This design was run with a modified .lib file in place of the original IHP SG13G2 PDK's. Gate delays, capacitances and power were changed (see the excerpt below), so these are not the results of the original IHP SG13G2. The PDK's .lef, .gds and wire RC files are unchanged.

`src/rtl/seq_unsigned_divider.sv`:
```
// Sequential restoring unsigned divider: one quotient bit per clock behind a
// start/busy/done handshake; divide-by-zero finishes in a single cycle.
module seq_unsigned_divider #(
    parameter int WIDTH = 8
) (
    input  logic             clk,
    input  logic             rst,
    input  logic             start,
    input  logic [WIDTH-1:0] dividend,
    input  logic [WIDTH-1:0] divisor,
    output logic             busy,
    output logic             done,
    output logic [WIDTH-1:0] quotient,
    output logic [WIDTH-1:0] remainder,
    output logic             div_by_zero
);
    localparam int CW = $clog2(WIDTH + 1);

    typedef enum logic [1:0] {S_IDLE, S_RUN, S_DONE} state_t;

    state_t           state_q, state_d;
    logic [WIDTH-1:0] a_q, a_d;
    logic [WIDTH-1:0] q_q, q_d;
    logic [WIDTH-1:0] d_q, d_d;
    logic [WIDTH-1:0] quot_q, quot_d;
    logic [WIDTH-1:0] rem_q, rem_d;
    logic [CW-1:0]    cnt_q, cnt_d;
    logic             dbz_q, dbz_d;

    // The restored partial remainder is always < D, so it fits WIDTH bits; only
    // the shifted value needs the extra bit, which keeps all-ones/1 overflow-free.
    logic [WIDTH:0]   a_sh;
    logic [WIDTH-1:0] diff;
    logic             ge;

    assign a_sh = {a_q, q_q[WIDTH-1]};
    assign ge   = (a_sh >= {1'b0, d_q});
    assign diff = a_sh[WIDTH-1:0] - d_q;

    always_comb begin
        state_d = state_q;
        a_d     = a_q;
        q_d     = q_q;
        d_d     = d_q;
        quot_d  = quot_q;
        rem_d   = rem_q;
        cnt_d   = cnt_q;
        dbz_d   = dbz_q;
        case (state_q)
            S_IDLE, S_DONE: begin
                if (state_q == S_DONE) state_d = S_IDLE;
                if (start) begin
                    if (divisor != '0) begin
                        state_d = S_RUN;
                        a_d     = '0;
                        q_d     = dividend;
                        d_d     = divisor;
                        cnt_d   = CW'(WIDTH);
                    end else begin
                        state_d = S_DONE;
                        quot_d  = '1;
                        rem_d   = dividend;
                        dbz_d   = 1'b1;
                    end
                end
            end
            S_RUN: begin
                a_d   = ge ? diff : a_sh[WIDTH-1:0];
                q_d   = {q_q[WIDTH-2:0], ge};
                cnt_d = cnt_q - 1'b1;
                if (cnt_q == CW'(1)) begin
                    state_d = S_DONE;
                    quot_d  = q_d;
                    rem_d   = a_d;
                    dbz_d   = 1'b0;
                end
            end
            default: state_d = S_IDLE;
        endcase
    end

    always_ff @(posedge clk or posedge rst) begin
        if (rst) begin
            state_q <= S_IDLE;
            a_q     <= '0;
            q_q     <= '0;
            d_q     <= '0;
            quot_q  <= '0;
            rem_q   <= '0;
            cnt_q   <= '0;
            dbz_q   <= 1'b0;
        end else begin
            state_q <= state_d;
            a_q     <= a_d;
            q_q     <= q_d;
            d_q     <= d_d;
            quot_q  <= quot_d;
            rem_q   <= rem_d;
            cnt_q   <= cnt_d;
            dbz_q   <= dbz_d;
        end
    end

    assign busy        = (state_q == S_RUN);
    assign done        = (state_q == S_DONE);
    assign quotient    = quot_q;
    assign remainder   = rem_q;
    assign div_by_zero = dbz_q;
endmodule
```
`config.mk`:
```
export PLATFORM = ihp-sg13g2
export DESIGN_NAME = seq_unsigned_divider
export DESIGN_NICKNAME = d
export VERILOG_FILES = /design/src/rtl/seq_unsigned_divider.sv
export SDC_FILE = /design/constraint.sdc
export NUM_CORES = 1
export LEC_CHECK = 0
export ABC_AREA = 1
export BUFFER_PORTS_ARGS = -buffer_cell sg13g2_buf_2
export CAP_MARGIN = 20
export CORE_MARGIN = 25
export CORE_UTILIZATION = 56
export DETAILED_ROUTE_END_ITERATION = 8
export GPL_TIMING_DRIVEN = 0
export HOLD_SLACK_MARGIN = 0.08
export LIB_FILES = /design/modified/sg13g2_stdcell_typ_1p20V_25C.lib
export PLACE_DENSITY = 0.81
export SYNTH_ARGS = -nofsm -noshare
export SYNTH_HDL_FRONTEND = slang
export SYNTH_SLANG_ARGS = --single-unit
```
`constraint.sdc`:
```
create_clock -name clk -period 3.24 [get_ports clk]
set_input_delay 0.648 -clock clk [delete_from_list [all_inputs] [get_ports clk]]
set_output_delay 0.648 -clock clk [all_outputs]
set_load 0.1 [all_outputs]
```
`ihp-sg13g2_excerpts/config.mk`:
```
# Some lines of ihp-sg13g2/config.mk
# The design's config.mk overrides what is set with ?=.
export DONT_USE_CELLS += \
sg13g2_lgcp_1 \
sg13g2_sighold \
sg13g2_slgcp_1 \
sg13g2_dfrbp_2
export IO_PLACER_V ?= Metal2
export IO_PLACER_H ?= Metal3
export CORE_MARGIN ?= 17.5
export PLACE_DENSITY ?= 0.65
export MIN_ROUTING_LAYER    ?= Metal2
export MAX_ROUTING_LAYER    ?= Metal5
```
`ihp-sg13g2_excerpts/tech.lef`:
```
# Some lines of ihp-sg13g2/lef/sg13g2_tech.lef
LAYER Metal2
  TYPE ROUTING ;
  DIRECTION VERTICAL ;
  PITCH 0.48 ;
  WIDTH 0.20 ;
END Metal2
LAYER Metal3
  TYPE ROUTING ;
  DIRECTION HORIZONTAL ;
  PITCH 0.42 ;
  WIDTH 0.20 ;
END Metal3
LAYER Metal4
  TYPE ROUTING ;
  DIRECTION VERTICAL ;
  PITCH 0.48 ;
  WIDTH 0.20 ;
END Metal4
LAYER Metal5
  TYPE ROUTING ;
  DIRECTION HORIZONTAL ;
  PITCH 0.42 ;
  WIDTH 0.20 ;
END Metal5
# Some lines of ihp-sg13g2/lef/sg13g2_stdcell.lef
SITE CoreSite
  CLASS CORE ;
  SIZE 0.48 BY 3.78 ;
END CoreSite
```
`ihp-sg13g2_excerpts/setRC.tcl`:
```
# Some lines of ihp-sg13g2/setRC.tcl
# kohm/um and pF/um, for estimates until the routed wires are extracted.
set_layer_rc -layer Metal2 -resistance 2.53519E-03 -capacitance 1.69121E-04
set_layer_rc -layer Metal3 -resistance 1.54329E-03 -capacitance 1.82832E-04
set_layer_rc -layer Metal4 -resistance 6.31424E-04 -capacitance 1.66454E-04
set_layer_rc -layer Metal5 -resistance 6.84051E-04 -capacitance 8.57431E-05
set_wire_rc -signal -resistance 2.07259E-03 -capacitance 1.73072E-04
set_wire_rc -clock -resistance 2.48603E-03 -capacitance 1.44812E-04
```
`ihp-sg13g2_excerpts/modified/cells.lib`:
```
/* modified .lib: these are not the original PDK's values */
/* An excerpt, not the whole library; the values are the modified ones that the flow read. Cells:
   for some kinds of gate, the type with the most instances after synthesis of run 1. Some cells of
   the worst setup path after layout of run 1 are included. Delay tables are given for some arcs of
   that path, cut to the rows and columns near its slews and loads. Of an arc's conditions, only
   those that set its delay on the path are kept. Further tables are examples, with their first few
   index points only. Other cells, attributes and tables are omitted. */
/* /design/modified/sg13g2_stdcell_typ_1p20V_25C.lib (modified) */
library (sg13g2_stdcell_typ_1p20V_25C) {
  delay_model : table_lookup;
  capacitive_load_unit (1,pf);
  leakage_power_unit : "1pW";
  time_unit : "1ns";
  voltage_unit : "1V";
  input_threshold_pct_fall : 50;
  input_threshold_pct_rise : 50;
  nom_voltage : 1.2;
  output_threshold_pct_fall : 50;
  output_threshold_pct_rise : 50;
  slew_lower_threshold_pct_fall : 20;
  slew_lower_threshold_pct_rise : 20;
  slew_upper_threshold_pct_fall : 80;
  slew_upper_threshold_pct_rise : 80;
  power_lut_template (POWER_7x7ds1) {
    variable_1 : input_transition_time;
    variable_2 : total_output_net_capacitance;
  }
  lu_table_template (TIMING_DELAY_7x7ds1) {
    variable_1 : input_net_transition;
    variable_2 : total_output_net_capacitance;
  }
  power_lut_template (passive_POWER_7x1ds1) {
    variable_1 : input_transition_time;
  }
  cell (sg13g2_a21oi_1) {
    area : 9.072;
    cell_leakage_power : 44.646;
    pin (Y) {
      direction : "output";
      function : "!((A1*A2)+B1)";
      max_capacitance : 0.3;
      timing () {
        related_pin : "B1";
        timing_sense : negative_unate;
        timing_type : combinational;
        when : "(A1 * !A2)";
        cell_rise (TIMING_DELAY_7x7ds1) {
          index_1 ("0.0966, 0.174, 0.3294");
          index_2 ("0.001, 0.0234");
          values ( \
            "0.0850543, 0.253612", \
            "0.104795, 0.2936", \
            "0.131425, 0.365013" \
          );
        }
      }
      internal_power () {
        related_pin : "B1";
        rise_power (POWER_7x7ds1) {
          index_1 ("0.0186, 0.0966");
          index_2 ("0.001, 0.0234");
          values ( \
            "0.00178587, 0.00214219", \
            "0.00173854, 0.00194401" \
          );
        }
      }
    }
    pin (A1) {
      direction : "input";
      capacitance : 0.00289336;
      rise_capacitance : 0.00286648;
      fall_capacitance : 0.00292024;
    }
    pin (A2) {
      direction : "input";
      capacitance : 0.00292751;
      rise_capacitance : 0.00297199;
      fall_capacitance : 0.00288303;
    }
    pin (B1) {
      direction : "input";
      capacitance : 0.00276316;
      rise_capacitance : 0.00283085;
      fall_capacitance : 0.00269548;
    }
  }
  cell (sg13g2_and2_1) {
    area : 9.072;
    cell_leakage_power : 70.1811;
    pin (X) {
      direction : "output";
      function : "(A*B)";
      max_capacitance : 0.3;
      timing () {
        related_pin : "A";
        timing_sense : positive_unate;
        timing_type : combinational;
        cell_rise (TIMING_DELAY_7x7ds1) {
          index_1 ("0.0186, 0.0966, 0.174");
          index_2 ("0.001, 0.0234, 0.039");
          values ( \
            "0.0808829, 0.1648, 0.218118", \
            "0.120154, 0.205259, 0.258484", \
            "0.145925, 0.232038, 0.285539" \
          );
        }
      }
    }
    pin (A) {
      direction : "input";
      capacitance : 0.00259341;
      rise_capacitance : 0.00259526;
      fall_capacitance : 0.00259155;
    }
    pin (B) {
      direction : "input";
      capacitance : 0.00258684;
      rise_capacitance : 0.00264129;
      fall_capacitance : 0.00253239;
    }
  }
  cell (sg13g2_buf_1) {
    area : 7.2576;
    cell_leakage_power : 75.0156;
    pin (X) {
      direction : "output";
      function : "A";
      max_capacitance : 0.3;
      timing () {
        related_pin : "A";
        timing_sense : positive_unate;
        timing_type : combinational;
        cell_rise (TIMING_DELAY_7x7ds1) {
          index_1 ("0.174, 0.3294");
          index_2 ("0.0234, 0.039, 0.0648");
          values ( \
            "0.218597, 0.274359, 0.366437", \
            "0.259461, 0.315118, 0.40678" \
          );
        }
      }
    }
    pin (A) {
      direction : "input";
      capacitance : 0.0024671;
      rise_capacitance : 0.00249908;
      fall_capacitance : 0.00243511;
    }
  }
  cell (sg13g2_dfrbpq_1) {
    area : 48.9888;
    cell_leakage_power : 301.204;
    pin (Q) {
      direction : "output";
      function : "IQ";
      max_capacitance : 0.3;
      timing () {
        related_pin : "CLK";
        timing_sense : non_unate;
        timing_type : rising_edge;
        cell_rise (TIMING_DELAY_7x7ds1) {
          index_1 ("0.0186, 0.0966");
          index_2 ("0.001, 0.0234");
          values ( \
            "0.246973, 0.350058", \
            "0.306335, 0.410329" \
          );
        }
      }
    }
    pin (CLK) {
      direction : "input";
      capacitance : 0.00307434;
      rise_capacitance : 0.00329598;
      fall_capacitance : 0.00281577;
      internal_power () {
        rise_power (passive_POWER_7x1ds1) {
          index_1 ("0.0186, 0.0966");
          values ( \
            "0.00839557, 0.00810198" \
          );
        }
      }
    }
    pin (D) {
      direction : "input";
      capacitance : 0.00157578;
      rise_capacitance : 0.00156458;
      fall_capacitance : 0.00158699;
    }
    pin (RESET_B) {
      direction : "input";
      capacitance : 0.00564619;
      rise_capacitance : 0.00565721;
      fall_capacitance : 0.005637;
    }
    ff (IQ,IQN) {
      clear : "RESET_B'";
      clocked_on : "CLK";
      next_state : "D";
    }
  }
  cell (sg13g2_inv_1) {
    area : 5.4432;
    cell_leakage_power : 24.5712;
    pin (Y) {
      direction : "output";
      function : "!(A)";
      max_capacitance : 0.3;
      timing () {
        related_pin : "A";
        timing_sense : negative_unate;
        timing_type : combinational;
        cell_fall (TIMING_DELAY_7x7ds1) {
          index_1 ("0.174, 0.3294");
          index_2 ("0.001, 0.0234, 0.039");
          values ( \
            "0.067041, 0.20202, 0.260909", \
            "0.0850776, 0.269777, 0.345744" \
          );
        }
      }
    }
    pin (A) {
      direction : "input";
      capacitance : 0.00309685;
      rise_capacitance : 0.00315274;
      fall_capacitance : 0.00304097;
    }
  }
  cell (sg13g2_mux2_1) {
    area : 18.144;
    cell_leakage_power : 135.486;
    pin (X) {
      direction : "output";
      function : "(!S*A0)+(S*A1)";
      max_capacitance : 0.3;
      timing () {
        related_pin : "A0";
        timing_sense : positive_unate;
        timing_type : combinational;
        cell_rise (TIMING_DELAY_7x7ds1) {
          index_1 ("0.0186, 0.0966, 0.174");
          index_2 ("0.001, 0.0234");
          values ( \
            "0.138417, 0.262146", \
            "0.200638, 0.32495", \
            "0.242979, 0.368855" \
          );
        }
      }
    }
    pin (A0) {
      direction : "input";
      capacitance : 0.00286397;
      rise_capacitance : 0.0029077;
      fall_capacitance : 0.00282022;
    }
    pin (A1) {
      direction : "input";
      capacitance : 0.00297115;
      rise_capacitance : 0.00301471;
      fall_capacitance : 0.00292759;
    }
    pin (S) {
      direction : "input";
      capacitance : 0.00520182;
      rise_capacitance : 0.00524949;
      fall_capacitance : 0.00515415;
    }
  }
  cell (sg13g2_nand2_1) {
    area : 7.2576;
    cell_leakage_power : 30.8733;
    pin (Y) {
      direction : "output";
      function : "!(A*B)";
      max_capacitance : 0.3;
      timing () {
        related_pin : "B";
        timing_sense : negative_unate;
        timing_type : combinational;
        cell_fall (TIMING_DELAY_7x7ds1) {
          index_1 ("0.0186, 0.0966, 0.174");
          index_2 ("0.001, 0.0234, 0.039");
          values ( \
            "0.0557468, 0.203798, 0.305056", \
            "0.0949141, 0.262445, 0.36495", \
            "0.117614, 0.312211, 0.419763" \
          );
        }
      }
      internal_power () {
        related_pin : "B";
        rise_power (POWER_7x7ds1) {
          index_1 ("0.0186, 0.0966");
          index_2 ("0.001, 0.0234");
          values ( \
            "0.00117007, 0.00125857", \
            "0.00107857, 0.00117692" \
          );
        }
      }
    }
    pin (A) {
      direction : "input";
      capacitance : 0.00398258;
      rise_capacitance : 0.00404014;
      fall_capacitance : 0.00392502;
    }
    pin (B) {
      direction : "input";
      capacitance : 0.00410981;
      rise_capacitance : 0.00427252;
      fall_capacitance : 0.00394708;
    }
  }
  cell (sg13g2_nor2_1) {
    area : 7.2576;
    cell_leakage_power : 53.9003;
    pin (Y) {
      direction : "output";
      function : "!(A+B)";
      max_capacitance : 0.3;
    }
    pin (A) {
      direction : "input";
      capacitance : 0.0040441;
      rise_capacitance : 0.0040062;
      fall_capacitance : 0.00408201;
    }
    pin (B) {
      direction : "input";
      capacitance : 0.00388235;
      rise_capacitance : 0.00398038;
      fall_capacitance : 0.0037843;
    }
  }
  cell (sg13g2_nor2_2) {
    area : 10.8864;
    pin (Y) {
      direction : "output";
      function : "!(A+B)";
      max_capacitance : 0.3;
      timing () {
        related_pin : "A";
        timing_sense : negative_unate;
        timing_type : combinational;
        cell_rise (TIMING_DELAY_7x7ds1) {
          index_1 ("0.174, 0.3294");
          index_2 ("0.001, 0.0234");
          values ( \
            "0.117853, 0.253953", \
            "0.140053, 0.313603" \
          );
        }
      }
    }
    pin (A) {
      direction : "input";
      capacitance : 0.00771842;
      rise_capacitance : 0.00765761;
      fall_capacitance : 0.00777922;
    }
    pin (B) {
      direction : "input";
      capacitance : 0.00745375;
      rise_capacitance : 0.00764899;
      fall_capacitance : 0.00725849;
    }
  }
  cell (sg13g2_o21ai_1) {
    area : 9.072;
    cell_leakage_power : 65.8528;
    pin (Y) {
      direction : "output";
      function : "!((A1+A2)*B1)";
      max_capacitance : 0.3;
      timing () {
        related_pin : "A1";
        timing_sense : negative_unate;
        timing_type : combinational;
        cell_rise (TIMING_DELAY_7x7ds1) {
          index_1 ("0.0186, 0.0966");
          index_2 ("0.001, 0.0234");
          values ( \
            "0.0882308, 0.295188", \
            "0.12586, 0.337962" \
          );
        }
      }
    }
    pin (A1) {
      direction : "input";
      capacitance : 0.00407958;
      rise_capacitance : 0.00419166;
      fall_capacitance : 0.00396749;
    }
    pin (A2) {
      direction : "input";
      capacitance : 0.00404213;
      rise_capacitance : 0.00426832;
      fall_capacitance : 0.00381593;
    }
    pin (B1) {
      direction : "input";
      capacitance : 0.00388365;
      rise_capacitance : 0.00399254;
      fall_capacitance : 0.00377476;
    }
  }
  cell (sg13g2_or2_1) {
    area : 9.072;
    cell_leakage_power : 41.3622;
    pin (X) {
      direction : "output";
      function : "(A+B)";
      max_capacitance : 0.3;
      timing () {
        related_pin : "A";
        timing_sense : positive_unate;
        timing_type : combinational;
        cell_rise (TIMING_DELAY_7x7ds1) {
          index_1 ("0.0186, 0.0966");
          index_2 ("0.001, 0.0234");
          values ( \
            "0.0952597, 0.206756", \
            "0.158066, 0.270447" \
          );
        }
      }
    }
    pin (A) {
      direction : "input";
      capacitance : 0.00234531;
      rise_capacitance : 0.00233634;
      fall_capacitance : 0.00235428;
    }
    pin (B) {
      direction : "input";
      capacitance : 0.00218226;
      rise_capacitance : 0.00223151;
      fall_capacitance : 0.00213301;
    }
  }
  cell (sg13g2_xnor2_1) {
    area : 14.5152;
    cell_leakage_power : 89.5928;
    pin (Y) {
      direction : "output";
      function : "!(A^B)";
      max_capacitance : 0.3;
      timing () {
        related_pin : "A";
        timing_sense : non_unate;
        timing_type : combinational;
        cell_rise (TIMING_DELAY_7x7ds1) {
          index_1 ("0.0186, 0.0966, 0.174");
          index_2 ("0.001, 0.0234");
          values ( \
            "0.0810502, 0.277758", \
            "0.122087, 0.325689", \
            "0.14758, 0.367087" \
          );
        }
      }
    }
    pin (A) {
      direction : "input";
      capacitance : 0.00781429;
      rise_capacitance : 0.00786042;
      fall_capacitance : 0.00776815;
    }
    pin (B) {
      direction : "input";
      capacitance : 0.00707275;
      rise_capacitance : 0.00710236;
      fall_capacitance : 0.00704314;
    }
  }
}
```
# results with the modified .lib
== Use of the excerpt's cells after synthesis of run 1 ==
{| class="wikitable"
|+ Cells by type
! cell type !! count !! total area (um^2)
|-
| dfrbpq_1 || 47 || 2302.5
|-
| inv_1 || 35 || 190.5
|-
| nand2_1 || 32 || 232.2
|-
| a21oi_1 || 30 || 272.2
|-
| nor2_1 || 27 || 196.0
|-
| o21ai_1 || 18 || 163.3
|-
| xnor2_1 || 6 || 87.1
|-
| buf_1 || 5 || 36.3
|-
| mux2_1 || 3 || 54.4
|-
| nor2_2 || 2 || 21.8
|-
| and2_1 || 2 || 18.1
|-
| or2_1 || 1 || 9.1
|-
| other types (11) || 47 || 530.9
|-
| all cells || 255 || 4114.3
|}

== Cell delays on the worst setup path of the routed design of run 1 ==
With extracted wires. A load is pins plus wire; the timer also models wire resistance, so a delay can differ from the table's value at that load.

* Kind: register -> register
* Launch clock arrival: 0.3126 ns

{| class="wikitable"
|+ Arc by arc
! cell type !! arc !! edges !! wire delay to the input (ns) !! slew at the input (ns) !! load capacitance (pF) !! cell delay (ns) !! output arrival (ns)
|-
| dfrbpq_1 || CLK to Q || rise to rise || 0.0000 || 0.0602 || 0.0229 || 0.3796 || 0.6922
|-
| nand2_1 || B to Y || rise to fall || 0.0002 || 0.1570 || 0.0103 || 0.1912 || 0.8836
|-
| buf_2 || A to X || fall to fall || 0.0001 || 0.1319 || 0.0156 || 0.1644 || 1.0481
|-
| buf_1 || A to X || fall to fall || 0.0001 || 0.0500 || 0.0467 || 0.2221 || 1.2703
|-
| nor2_2 || A to Y || fall to rise || 0.0005 || 0.1906 || 0.0206 || 0.2424 || 1.5131
|-
| buf_1 || A to X || rise to rise || 0.0004 || 0.1861 || 0.0458 || 0.3011 || 1.8146
|-
| inv_1 || A to Y || rise to fall || 0.0015 || 0.2456 || 0.0078 || 0.1235 || 1.9396
|-
| nand2_2 || B to Y || fall to rise || 0.0000 || 0.0914 || 0.0154 || 0.1165 || 2.0562
|-
| buf_2 || A to X || rise to rise || 0.0001 || 0.1302 || 0.0483 || 0.2273 || 2.2835
|-
| inv_2 || A to Y || rise to fall || 0.0013 || 0.1354 || 0.0347 || 0.1444 || 2.4292
|-
| buf_2 || A to X || fall to fall || 0.0007 || 0.1150 || 0.0155 || 0.1575 || 2.5874
|-
| buf_1 || A to X || fall to fall || 0.0001 || 0.0491 || 0.0418 || 0.2074 || 2.7949
|-
| a21oi_1 || B1 to Y || fall to rise || 0.0007 || 0.1717 || 0.0100 || 0.1793 || 2.9749
|-
| a21oi_1 || A2 to Y || rise to fall || 0.0001 || 0.1486 || 0.0028 || 0.1122 || 3.0872
|}

* Arrival: 3.0872 ns
* Required time: 3.3630 ns
* Setup slack: 0.2757 ns

# results with the modified .lib
==> results.yml, run 1 <==
status:
  status: "finished, final reports clean"
setup_path:
  critPathMaxFanout: 8
  endpoint_kind: "register"
  crit_arrival_ns: 3.09
  critPathRequiredTime_ns: 3.36
  crit_type: "reg2reg"
  cp-start-kind: "register"
power_and_ir_drop:
  vdd_drop_max_uv: 4572
  combPwrFrac_pct: 50.4
  p_total_mw: 2.512
  sw_frac_of_total_pct: 47.96
  pwr-share-clk_pct: 9.7
  powerDensity_nw_per_um2: 532.6
  leakage_nw: 113.1
  p_switching_mw: 1.204
  p_int_mw: 1.307
  seqPwrFrac_pct: 39.9
timing:
  hold_ws_ns: 0.4669
  grt_setup_unrepaired: "false"
  finClkSkew_ns: 0.006186
  layout_setup_ws_ns: 0.2757
  max_slew_margin_pct: 77.35
  hold_viol: 0
  drv_fanout: 0
  fmax_ghz: 0.3374
  tns_ns: 0
  maxSlewViolCount: 0
  tightest_slew_ns: 0.5680
  finalCritPeriodShare_pct: 91.49
  finalSetupViolations: 0
  min_period_ns: 2.964
yosys:
  netlist_area_um2: 4115
  syn-num-nets: 274
  ys_seq_elements: 47
  synth_cell_types: 23
  synthCells: 255
  synth_warnings: 1
  avgSynthCellArea_um2: 16.14
  seq_area_frac_synth_pct: 55.96
die:
  num_tap_cells: 0
  dieArea_um2: 18420
  boundaryPins: 38
  rows: 22
  initial_utilization_pct: 58.24
  core_um2: 7065
  die_w_um: 135.7
  die_h_um: 135.7
clock_network:
  cts.path.max_buffers: 2
  ctsHoldBuffers: 0
  insertion_delay_ns: 0.32
  cts-buffers-inserted: 9
  h-tree-depth: 3
  cts_tree: "done"
  cts.sinks: 47
  cts_setup_buffers: 0
  cts_resized: 0
  path_clk_slew_ns: 0.06
  clockRootBuffer: "buf_4"
hold_path:
  min-delay-path-class: "reg2reg"
finish:
  final_cells: 319
  area_growth_pct: 14.59
  postLayoutCoreUtil_pct: 66.74
  drive_gt1_share_pct: 20.06
  multiInputGateArea_um2: 1537
  layout.nets: 339
  ff_latch_area_um2: 2302
  diodes: 0
  stdcell_area_um2: 4716
  nFillCells: 354
detailed_routing:
  drc_errors: 0
  routedWlPerCell_um: 25.50
  vias: 1930
  drt_iter0_markers: 112
  wl_um: 8133
  viasPerCell: 6.050
  antenna_left: 0
  dr.pass1.iters: 4
global_route:
  track_usage_pct: 6.277
  grt_pass1_wl_um: 12690
  first_global_vias: 1982
  antenna_found_initial: 0
  overflow: 0
  grt_max_degree: 9
place:
  dpl.hpwl_um: 6510
  pre_cts_ws_ns: 0.1588
  place_inst: 309
  place_area_um2: 4574
  place_congestion: 0.5128
  portBuffers: 37
flow_run:
  maxCapViolCount: 0
cells in the final DEF, fill, tap and decap left out, types with 9 or more instances in the layout:
cell	n
inv_1	36
a22oi_1	19
nand2_1	32
nor2_1	26
a21oi_1	30
dfrbpq_1	47
buf_2	41
o21ai_1	18
buf_1	21
buf_4	9
worst max-delay path: stages, from the launching register on:
cell	delay, ns
dfrbpq_1	0.38
nand2_1	0.19
buf_2	0.16
buf_1	0.22
nor2_2	0.24
buf_1	0.30
inv_1	0.12
nand2_2	0.12
buf_2	0.23
inv_2	0.14
buf_2	0.16
buf_1	0.21
a21oi_1	0.18
a21oi_1	0.11
layout make-up:
class / count / area share [%]
buffer: 8 / 1.347
clock buffer: 9 / 2.770
clock inverter: 1 / 0.1154
inverter: 38 / 4.579
multi-input combinational: 162 / 32.59
sequential: 47 / 48.83
timing repair buffer: 54 / 9.773
layer usage:
layer	GRT usage, %	share of wire [%]	up-vias	wire, µm
Metal1	-	-	1000	-
Metal2	16.28	54	887	4403
Metal3	9.524	43	43	3498
Metal4	0.07679	2.8	0	231
Metal5	0	0	-	0
worst paths after layout:
kind	startpoint	endpoint	slack, ns	cells after the start
worst max-delay path	state_q[0]	remainder[1]	0.28	13
worst min-delay path	div_by_zero	div_by_zero	0.47	2
worst max register to register	state_q[0]	remainder[1]	0.28	13
worst min register to register	div_by_zero	div_by_zero	0.47	2
max in group asynchronous	rst	d_q[2]	1.74	4
min in group asynchronous	rst	remainder[7]	1.06	3
cells in the mapped netlist:
cell | count | share of area, %
nor2b_1 | 4 | 0.88
o21ai_1 | 18 | 4.0
nand2_2 | 3 | 0.79
a22oi_1 | 19 | 5.0
dfrbpq_1 | 47 | 56
inv_1 | 35 | 4.6
and2_1 | 2 | 0.44
nand3b_1 | 1 | 0.31
nor2_2 | 2 | 0.53
a21oi_2 | 5 | 1.8
buf_2 | 3 | 0.66
inv_4 | 1 | 0.26
inv_2 | 2 | 0.35
buf_1 | 5 | 0.88
a21oi_1 | 30 | 6.6
nand2_1 | 32 | 5.6
nor4_1 | 2 | 0.53
or2_1 | 1 | 0.22
mux2_1 | 3 | 1.3
nor2_1 | 27 | 4.8
xnor2_1 | 6 | 2.1
nor3_1 | 1 | 0.22
xor2_1 | 6 | 2.1
cell families (layout without fill, tap and decap cells):
| family | after synthesis | after routing | synth area share, % |
|---|---|---|---|
| simple gates | 75 | 75 | 14.33 |
| compound gates | 72 | 72 | 17.36 |
| flops | 47 | 47 | 55.96 |
| buf+inv | 46 | 110 | 6.791 |
| xor+xnor | 12 | 12 | 4.234 |
| mux | 3 | 3 | 1.323 |
power groups by stage:
stage | Combinational, mW | Clock, mW | Sequential, mW
after floorplan | 0.621 | 0 | 1.32
after global placement | 1.19 | 0 | 1.00
after detailed placement | 1.25 | 0 | 1.01
after CTS | 1.26 | 0.245 | 1.00
after global routing | 1.38 | 0.268 | 1.02
final | 1.27 | 0.243 | 1.00
sequential cells by signal, indices dropped and copies added (netlist names):
register and flops:
d_q 8, div_by_zero 1, a_q 8, remainder 8, q_q 8, state_q 2, quotient 8, cnt_q 4
(Power assumes the default switching activity.)
==> inputs of run 2 (changes only) <==
CAP_MARGIN = unset   (was 20)
CORE_UTILIZATION = 51   (was 56)
PLACE_DENSITY = 0.78   (was 0.81)
clock period = 2.71 ns   (was 3.24 ns; I/O delays follow)
# results with the modified .lib
==> run 2 against run 1 <==
Net effect: clock skew decreased by 0.00089 ns; critical path type unchanged; largest cell class unchanged; die area rose by 6.1%; worst hold slack lost 0.0048 ns; sequential power increased by 20%; sequential cell count stayed put; clock power grew 19%; maximum frequency is 19% higher; combinational power up 24%.
==> results.yml, run 2 (same netlist as run 1, synthesis figures left out) <==
setup_path:
  r2r_cells: 13
  path_cells: "nand2_2, buf_2, buf_2, nor2_2, buf_4, inv_1, nand2_2, buf_4, inv_2, buf_2, buf_1, a21oi_1, a21oi_1"
  crit_type: "reg2reg"
  reg2reg_from: "state_q[0]"
  timing.critical_path.max_delay_family: "buffers and inverters"
  cpPeakStageDelay_ns: 0.37
  critPathRequiredTime_ns: 2.83
  cp_slowest_cell: "dfrbpq_2"
  endpoint_kind: "register"
  crit_arrival_ns: 2.62
  cp_common_cell: "buf_2"
  crit_cells: 13
  critPathMaxFanout: 8
  cp_num_buf_inv: 8
  r2r_slack_ns: 0.21
  cp-start-kind: "register"
  r2r-end: "remainder[1]"
timing:
  maxSlewViolCount: 0
  finClkSkew_ns: 0.005294
  tightest_slew_ns: 0.6600
  fmax_ghz: 0.4005
  drv_fanout: 0
  grt_setup_unrepaired: "true"
  hold_viol: 0
  layout_setup_ws_ns: 0.2129
  finalCritPeriodShare_pct: 92.15
  max_slew_margin_pct: 73.68
  finalSetupViolations: 0
  min_period_ns: 2.497
hold_path:
  min-delay-path-class: "reg2reg"
  hold_end: "quotient[4]"
  worst_hold_path.num_cells: 2
  hp-start: "quotient[4]"
place:
  portBuffers: 37
  place_congestion: 0.4964
  place_area_um2: 4581
  pre_cts_ws_ns: -0.4989
  dpl.hpwl_um: 6527
  place_inst: 310
clock_network:
  path_clk_slew_ns: 0.06
  cts-buffers-inserted: 9
  insertion_delay_ns: 0.31
  cts.path.max_buffers: 2
  clockRootBuffer: "buf_4"
  cts.sinks: 47
  cts_tree: "done"
  ctsHoldBuffers: 0
  h-tree-depth: 3
detailed_routing:
  viasPerCell: 6.049
  drt_iter0_markers: 103
  antenna_left: 0
  wl_um: 8269
  metal3_wirelength_um: 3646
  dr.pass1.iters: 4
  metal4_length_um: 188
  vias: 1966
  routedWlPerCell_um: 25.44
  drc_errors: 0
  wl_metal2_um: 4434
die:
  boundaryPins: 38
  core_um2: 7762
  die_h_um: 139.8
  initial_utilization_pct: 53.02
  die_w_um: 139.8
  rows: 23
  num_tap_cells: 0
  dieArea_um2: 19550
finish:
  final_common_cell: "dfrbpq_1"
  diodes: 0
  area_growth_pct: 16.89
  postLayoutCoreUtil_pct: 61.97
  drive_gt1_share_pct: 22.46
  final_cell_mix: "45 x dfrbpq_1, 41 x buf_2, 36 x inv_1"
  nFillCells: 406
  layout.nets: 345
  final_cells: 325
  stdcell_area_um2: 4810
global_route:
  antenna_found_initial: 0
  track_usage_pct: 5.979
  first_global_vias: 2075
  grt_pass1_wl_um: 13010
  overflow: 0
  grt_max_degree: 9
status:
  status: "finished, final reports clean"
power_and_ir_drop:
  powerDensity_nw_per_um2: 637.1
  leakage_nw: 140.5
  vdd_drop_max_uv: 6728
  p_total_mw: 3.064
flow_run:
  maxCapViolCount: 0
run 2: per-layer routing:
metal   track usage, %  share of wire, %
Metal2           14.80                54
Metal3           9.689                44
Metal5               0                 0
Metal4               0               2.3
run 2: timing repair:
item,4_1_cts,5_1_grt
setup buffers,1,4
gates resized for setup,4,8
pin swaps,1,4
setup endpoints to repair,16,29
run 2: final cells by class:
type	count	area, µm²	share of cell area (%)
sequential	47	2306	47.94
clock inverter	1	5.443	0.1132
clock buffer	9	130.6	2.716
multi-input combinational	162	1553	32.29
inverter	38	215.9	4.489
timing repair buffer	60	535.2	11.13
buffer	8	63.50	1.320
run 2: metrics by stage:
step / hold WS, ns / setup TNS (ns)
detailed placement: 0.4400 / -5.194
floorplan: 0.4429 / 0
global route: 0.4830 / -0.01852
global placement: 0.4347 / -0.02551
finish: 0.4620 / 0
CTS: 0.4705 / 0
run 2: tightest hold or removal path, delay by kind of cell (launching register included):
kind / cells / cell delay [ns]
buffers and inverters: 1 / 0.05
DFF: 1 / 0.30
AOI/OAI and AO/OA: 1 / 0.06
run 2: power breakdown:
| part | internal, mW | total [mW] | switching [mW] |
|---|---|---|---|
| sequential | 1.05 | 1.20 | 0.147 |
| combinational | 0.423 | 1.57 | 1.15 |
| clock | 0.134 | 0.290 | 0.157 |
run 2: worst max path at each step:
stage | from | end | slack [ns]
finish | state_q[0] | remainder[1] | 0.21
global route | divisor[2] | q_q[3] | -0.01
CTS | a_q[1] | remainder[3] | 0.009
detailed placement | state_q[0] | remainder[1] | -0.50
global placement | state_q[0] | remainder[1] | -0.03
floorplan | a_q[1] | remainder[1] | 0.45
==> inputs of run 3 (changes only) <==
CORE_UTILIZATION = 56   (was 51)
PLACE_DENSITY = 0.81   (was 0.78)
clock period = 2.5 ns   (was 2.71 ns; I/O delays follow)
# results with the modified .lib
==> run 3 against run 2 <==
Net effect: sequential power up 9%; worst hold slack about the same; total power up 14%.
==> results.yml, run 3 (same netlist as run 1, synthesis figures left out) <==
status:
  status: "finished, final reports clean"
detailed_routing:
  drt_iter0_markers: 141
  drc_errors: 0
  wl_metal2_um: 4577
  dr.pass1.iters: 4
  antenna_left: 0
  metal4_length_um: 495
  viasPerCell: 6.035
  vias: 2070
  top_layer: "Metal4"
  wl_um: 8692
  routedWlPerCell_um: 25.34
  metal3_wirelength_um: 3620
timing:
  drv_fanout: 0
  hold_viol: 0
  finClkSkew_ns: 0.004757
  tns_ns: 0
  tightest_slew_ns: 0.6089
  finalCritPeriodShare_pct: 99.62
  grt_setup_unrepaired: "true"
  layout_setup_ws_ns: 0.009480
  finalSetupViolations: 0
  maxSlewViolCount: 0
  fmax_ghz: 0.4015
  min_period_ns: 2.491
  max_slew_margin_pct: 75.71
setup_path:
  endpoint_kind: "register"
  crit_type: "reg2reg"
  crit_arrival_ns: 2.59
  critPathRequiredTime_ns: 2.60
  cp-start-kind: "register"
  critPathMaxFanout: 7
power_and_ir_drop:
  leakage_nw: 105.5
  powerDensity_nw_per_um2: 701.0
  p_total_mw: 3.480
  vdd_drop_max_uv: 7229
die:
  initial_utilization_pct: 58.24
  die_h_um: 135.7
  boundaryPins: 38
  rows: 22
  die_w_um: 135.7
  num_tap_cells: 0
  core_um2: 7065
  dieArea_um2: 18420
clock_network:
  cts-buffers-inserted: 9
  path_clk_slew_ns: 0.06
  insertion_delay_ns: 0.31
  h-tree-depth: 3
  cts.path.max_buffers: 2
  cts_tree: "done"
  clockRootBuffer: "buf_4"
  cts.sinks: 47
place:
  pre_cts_ws_ns: -0.5812
  portBuffers: 37
  dpl.hpwl_um: 6510
  place_congestion: 0.5128
global_route:
  grt_pass1_wl_um: 13260
  first_global_vias: 2060
  overflow: 0
  track_usage_pct: 6.579
  antenna_found_initial: 0
  grt_max_degree: 9
finish:
  final_cell_mix: "42 x dfrbpq_1, 41 x buf_1, 41 x buf_2"
  drive_gt1_share_pct: 22.45
  diodes: 0
  layout.nets: 363
  area_growth_pct: 20.63
  final_common_cell: "dfrbpq_1"
hold_path:
  min-delay-path-class: "reg2reg"
flow_run:
  maxCapViolCount: 0
## run 3: worst paths after layout
kind,startpoint,end,slack [ns],cells past startpoint
max,a_q[0],a_q[4],0.009,13
min,div_by_zero,div_by_zero,0.46,2
max reg2reg,a_q[0],a_q[4],0.009,13
min reg2reg,div_by_zero,div_by_zero,0.46,2
max in group asynchronous,rst,d_q[2],1.10,4
min in group asynchronous,rst,quotient[1],0.93,4
## run 3: stage by stage
| stage | hold WS [ns] | std cells | area (µm²) | utilization (%) |
|---|---|---|---|---|
| 2_1_floorplan | 0.4429 | 255 | 4115 | - |
| 3_3_place_gp | 0.4363 | 292 | 4451 | 62.99 |
| 3_5_place_dp | 0.4395 | 309 | 4574 | 64.74 |
| 4_1_cts | 0.4507 | 338 | 4884 | 69.13 |
| 5_1_grt | 0.4394 | 343 | 4964 | 70.26 |
| 6_report | 0.4623 | 343 | 4964 | 70.26 |
## run 3: per-layer routing
| layer | vias to the layer above | GRT usage (%) |
|---|---|---|
| Metal3 | 72 | 9.662 |
| Metal5 | - | 0 |
| Metal2 | 949 | 17.48 |
| Metal4 | 0 | 0.07679 |
| Metal1 | 1049 | - |
## run 3: power by group
group	internal (mW)	switching [mW]	total, mW
combinational	0.551	1.31	1.86
clock	0.145	0.167	0.312
sequential	1.15	0.160	1.31
total	1.84	1.64	3.48
## run 3: what timing repair did
| item | in CTS | in global routing |
|---|---|---|
| setup buffers | 19 | 8 |
| setup endpoints to repair | 29 | 31 |
| hold buffers | 0 | 0 |
| pin swaps | 5 | 11 |
| resized for setup | 8 | 10 |
## run 3: worst max-delay path: stages (launching register included)
cell      delay [ns]
dfrbpq_2        0.36
inv_4           0.06
nor2_2          0.12
a21oi_2         0.08
o21ai_1         0.21
a21oi_2         0.14
o21ai_1         0.26
a21oi_2         0.15
a21oi_2         0.17
a21oi_2         0.15
and2_1          0.15
buf_4           0.13
a22oi_1         0.18
nand2_1         0.12
## run 3: layout make-up
cell class / count / area [µm²]
buffer: 8 / 68.95
clock buffer: 9 / 130.6
clock inverter: 1 / 5.443
fill: 332 / 2101
inverter: 38 / 215.9
multi-input combinational: 162 / 1555
sequential: 47 / 2312
timing repair buffer: 78 / 676.8
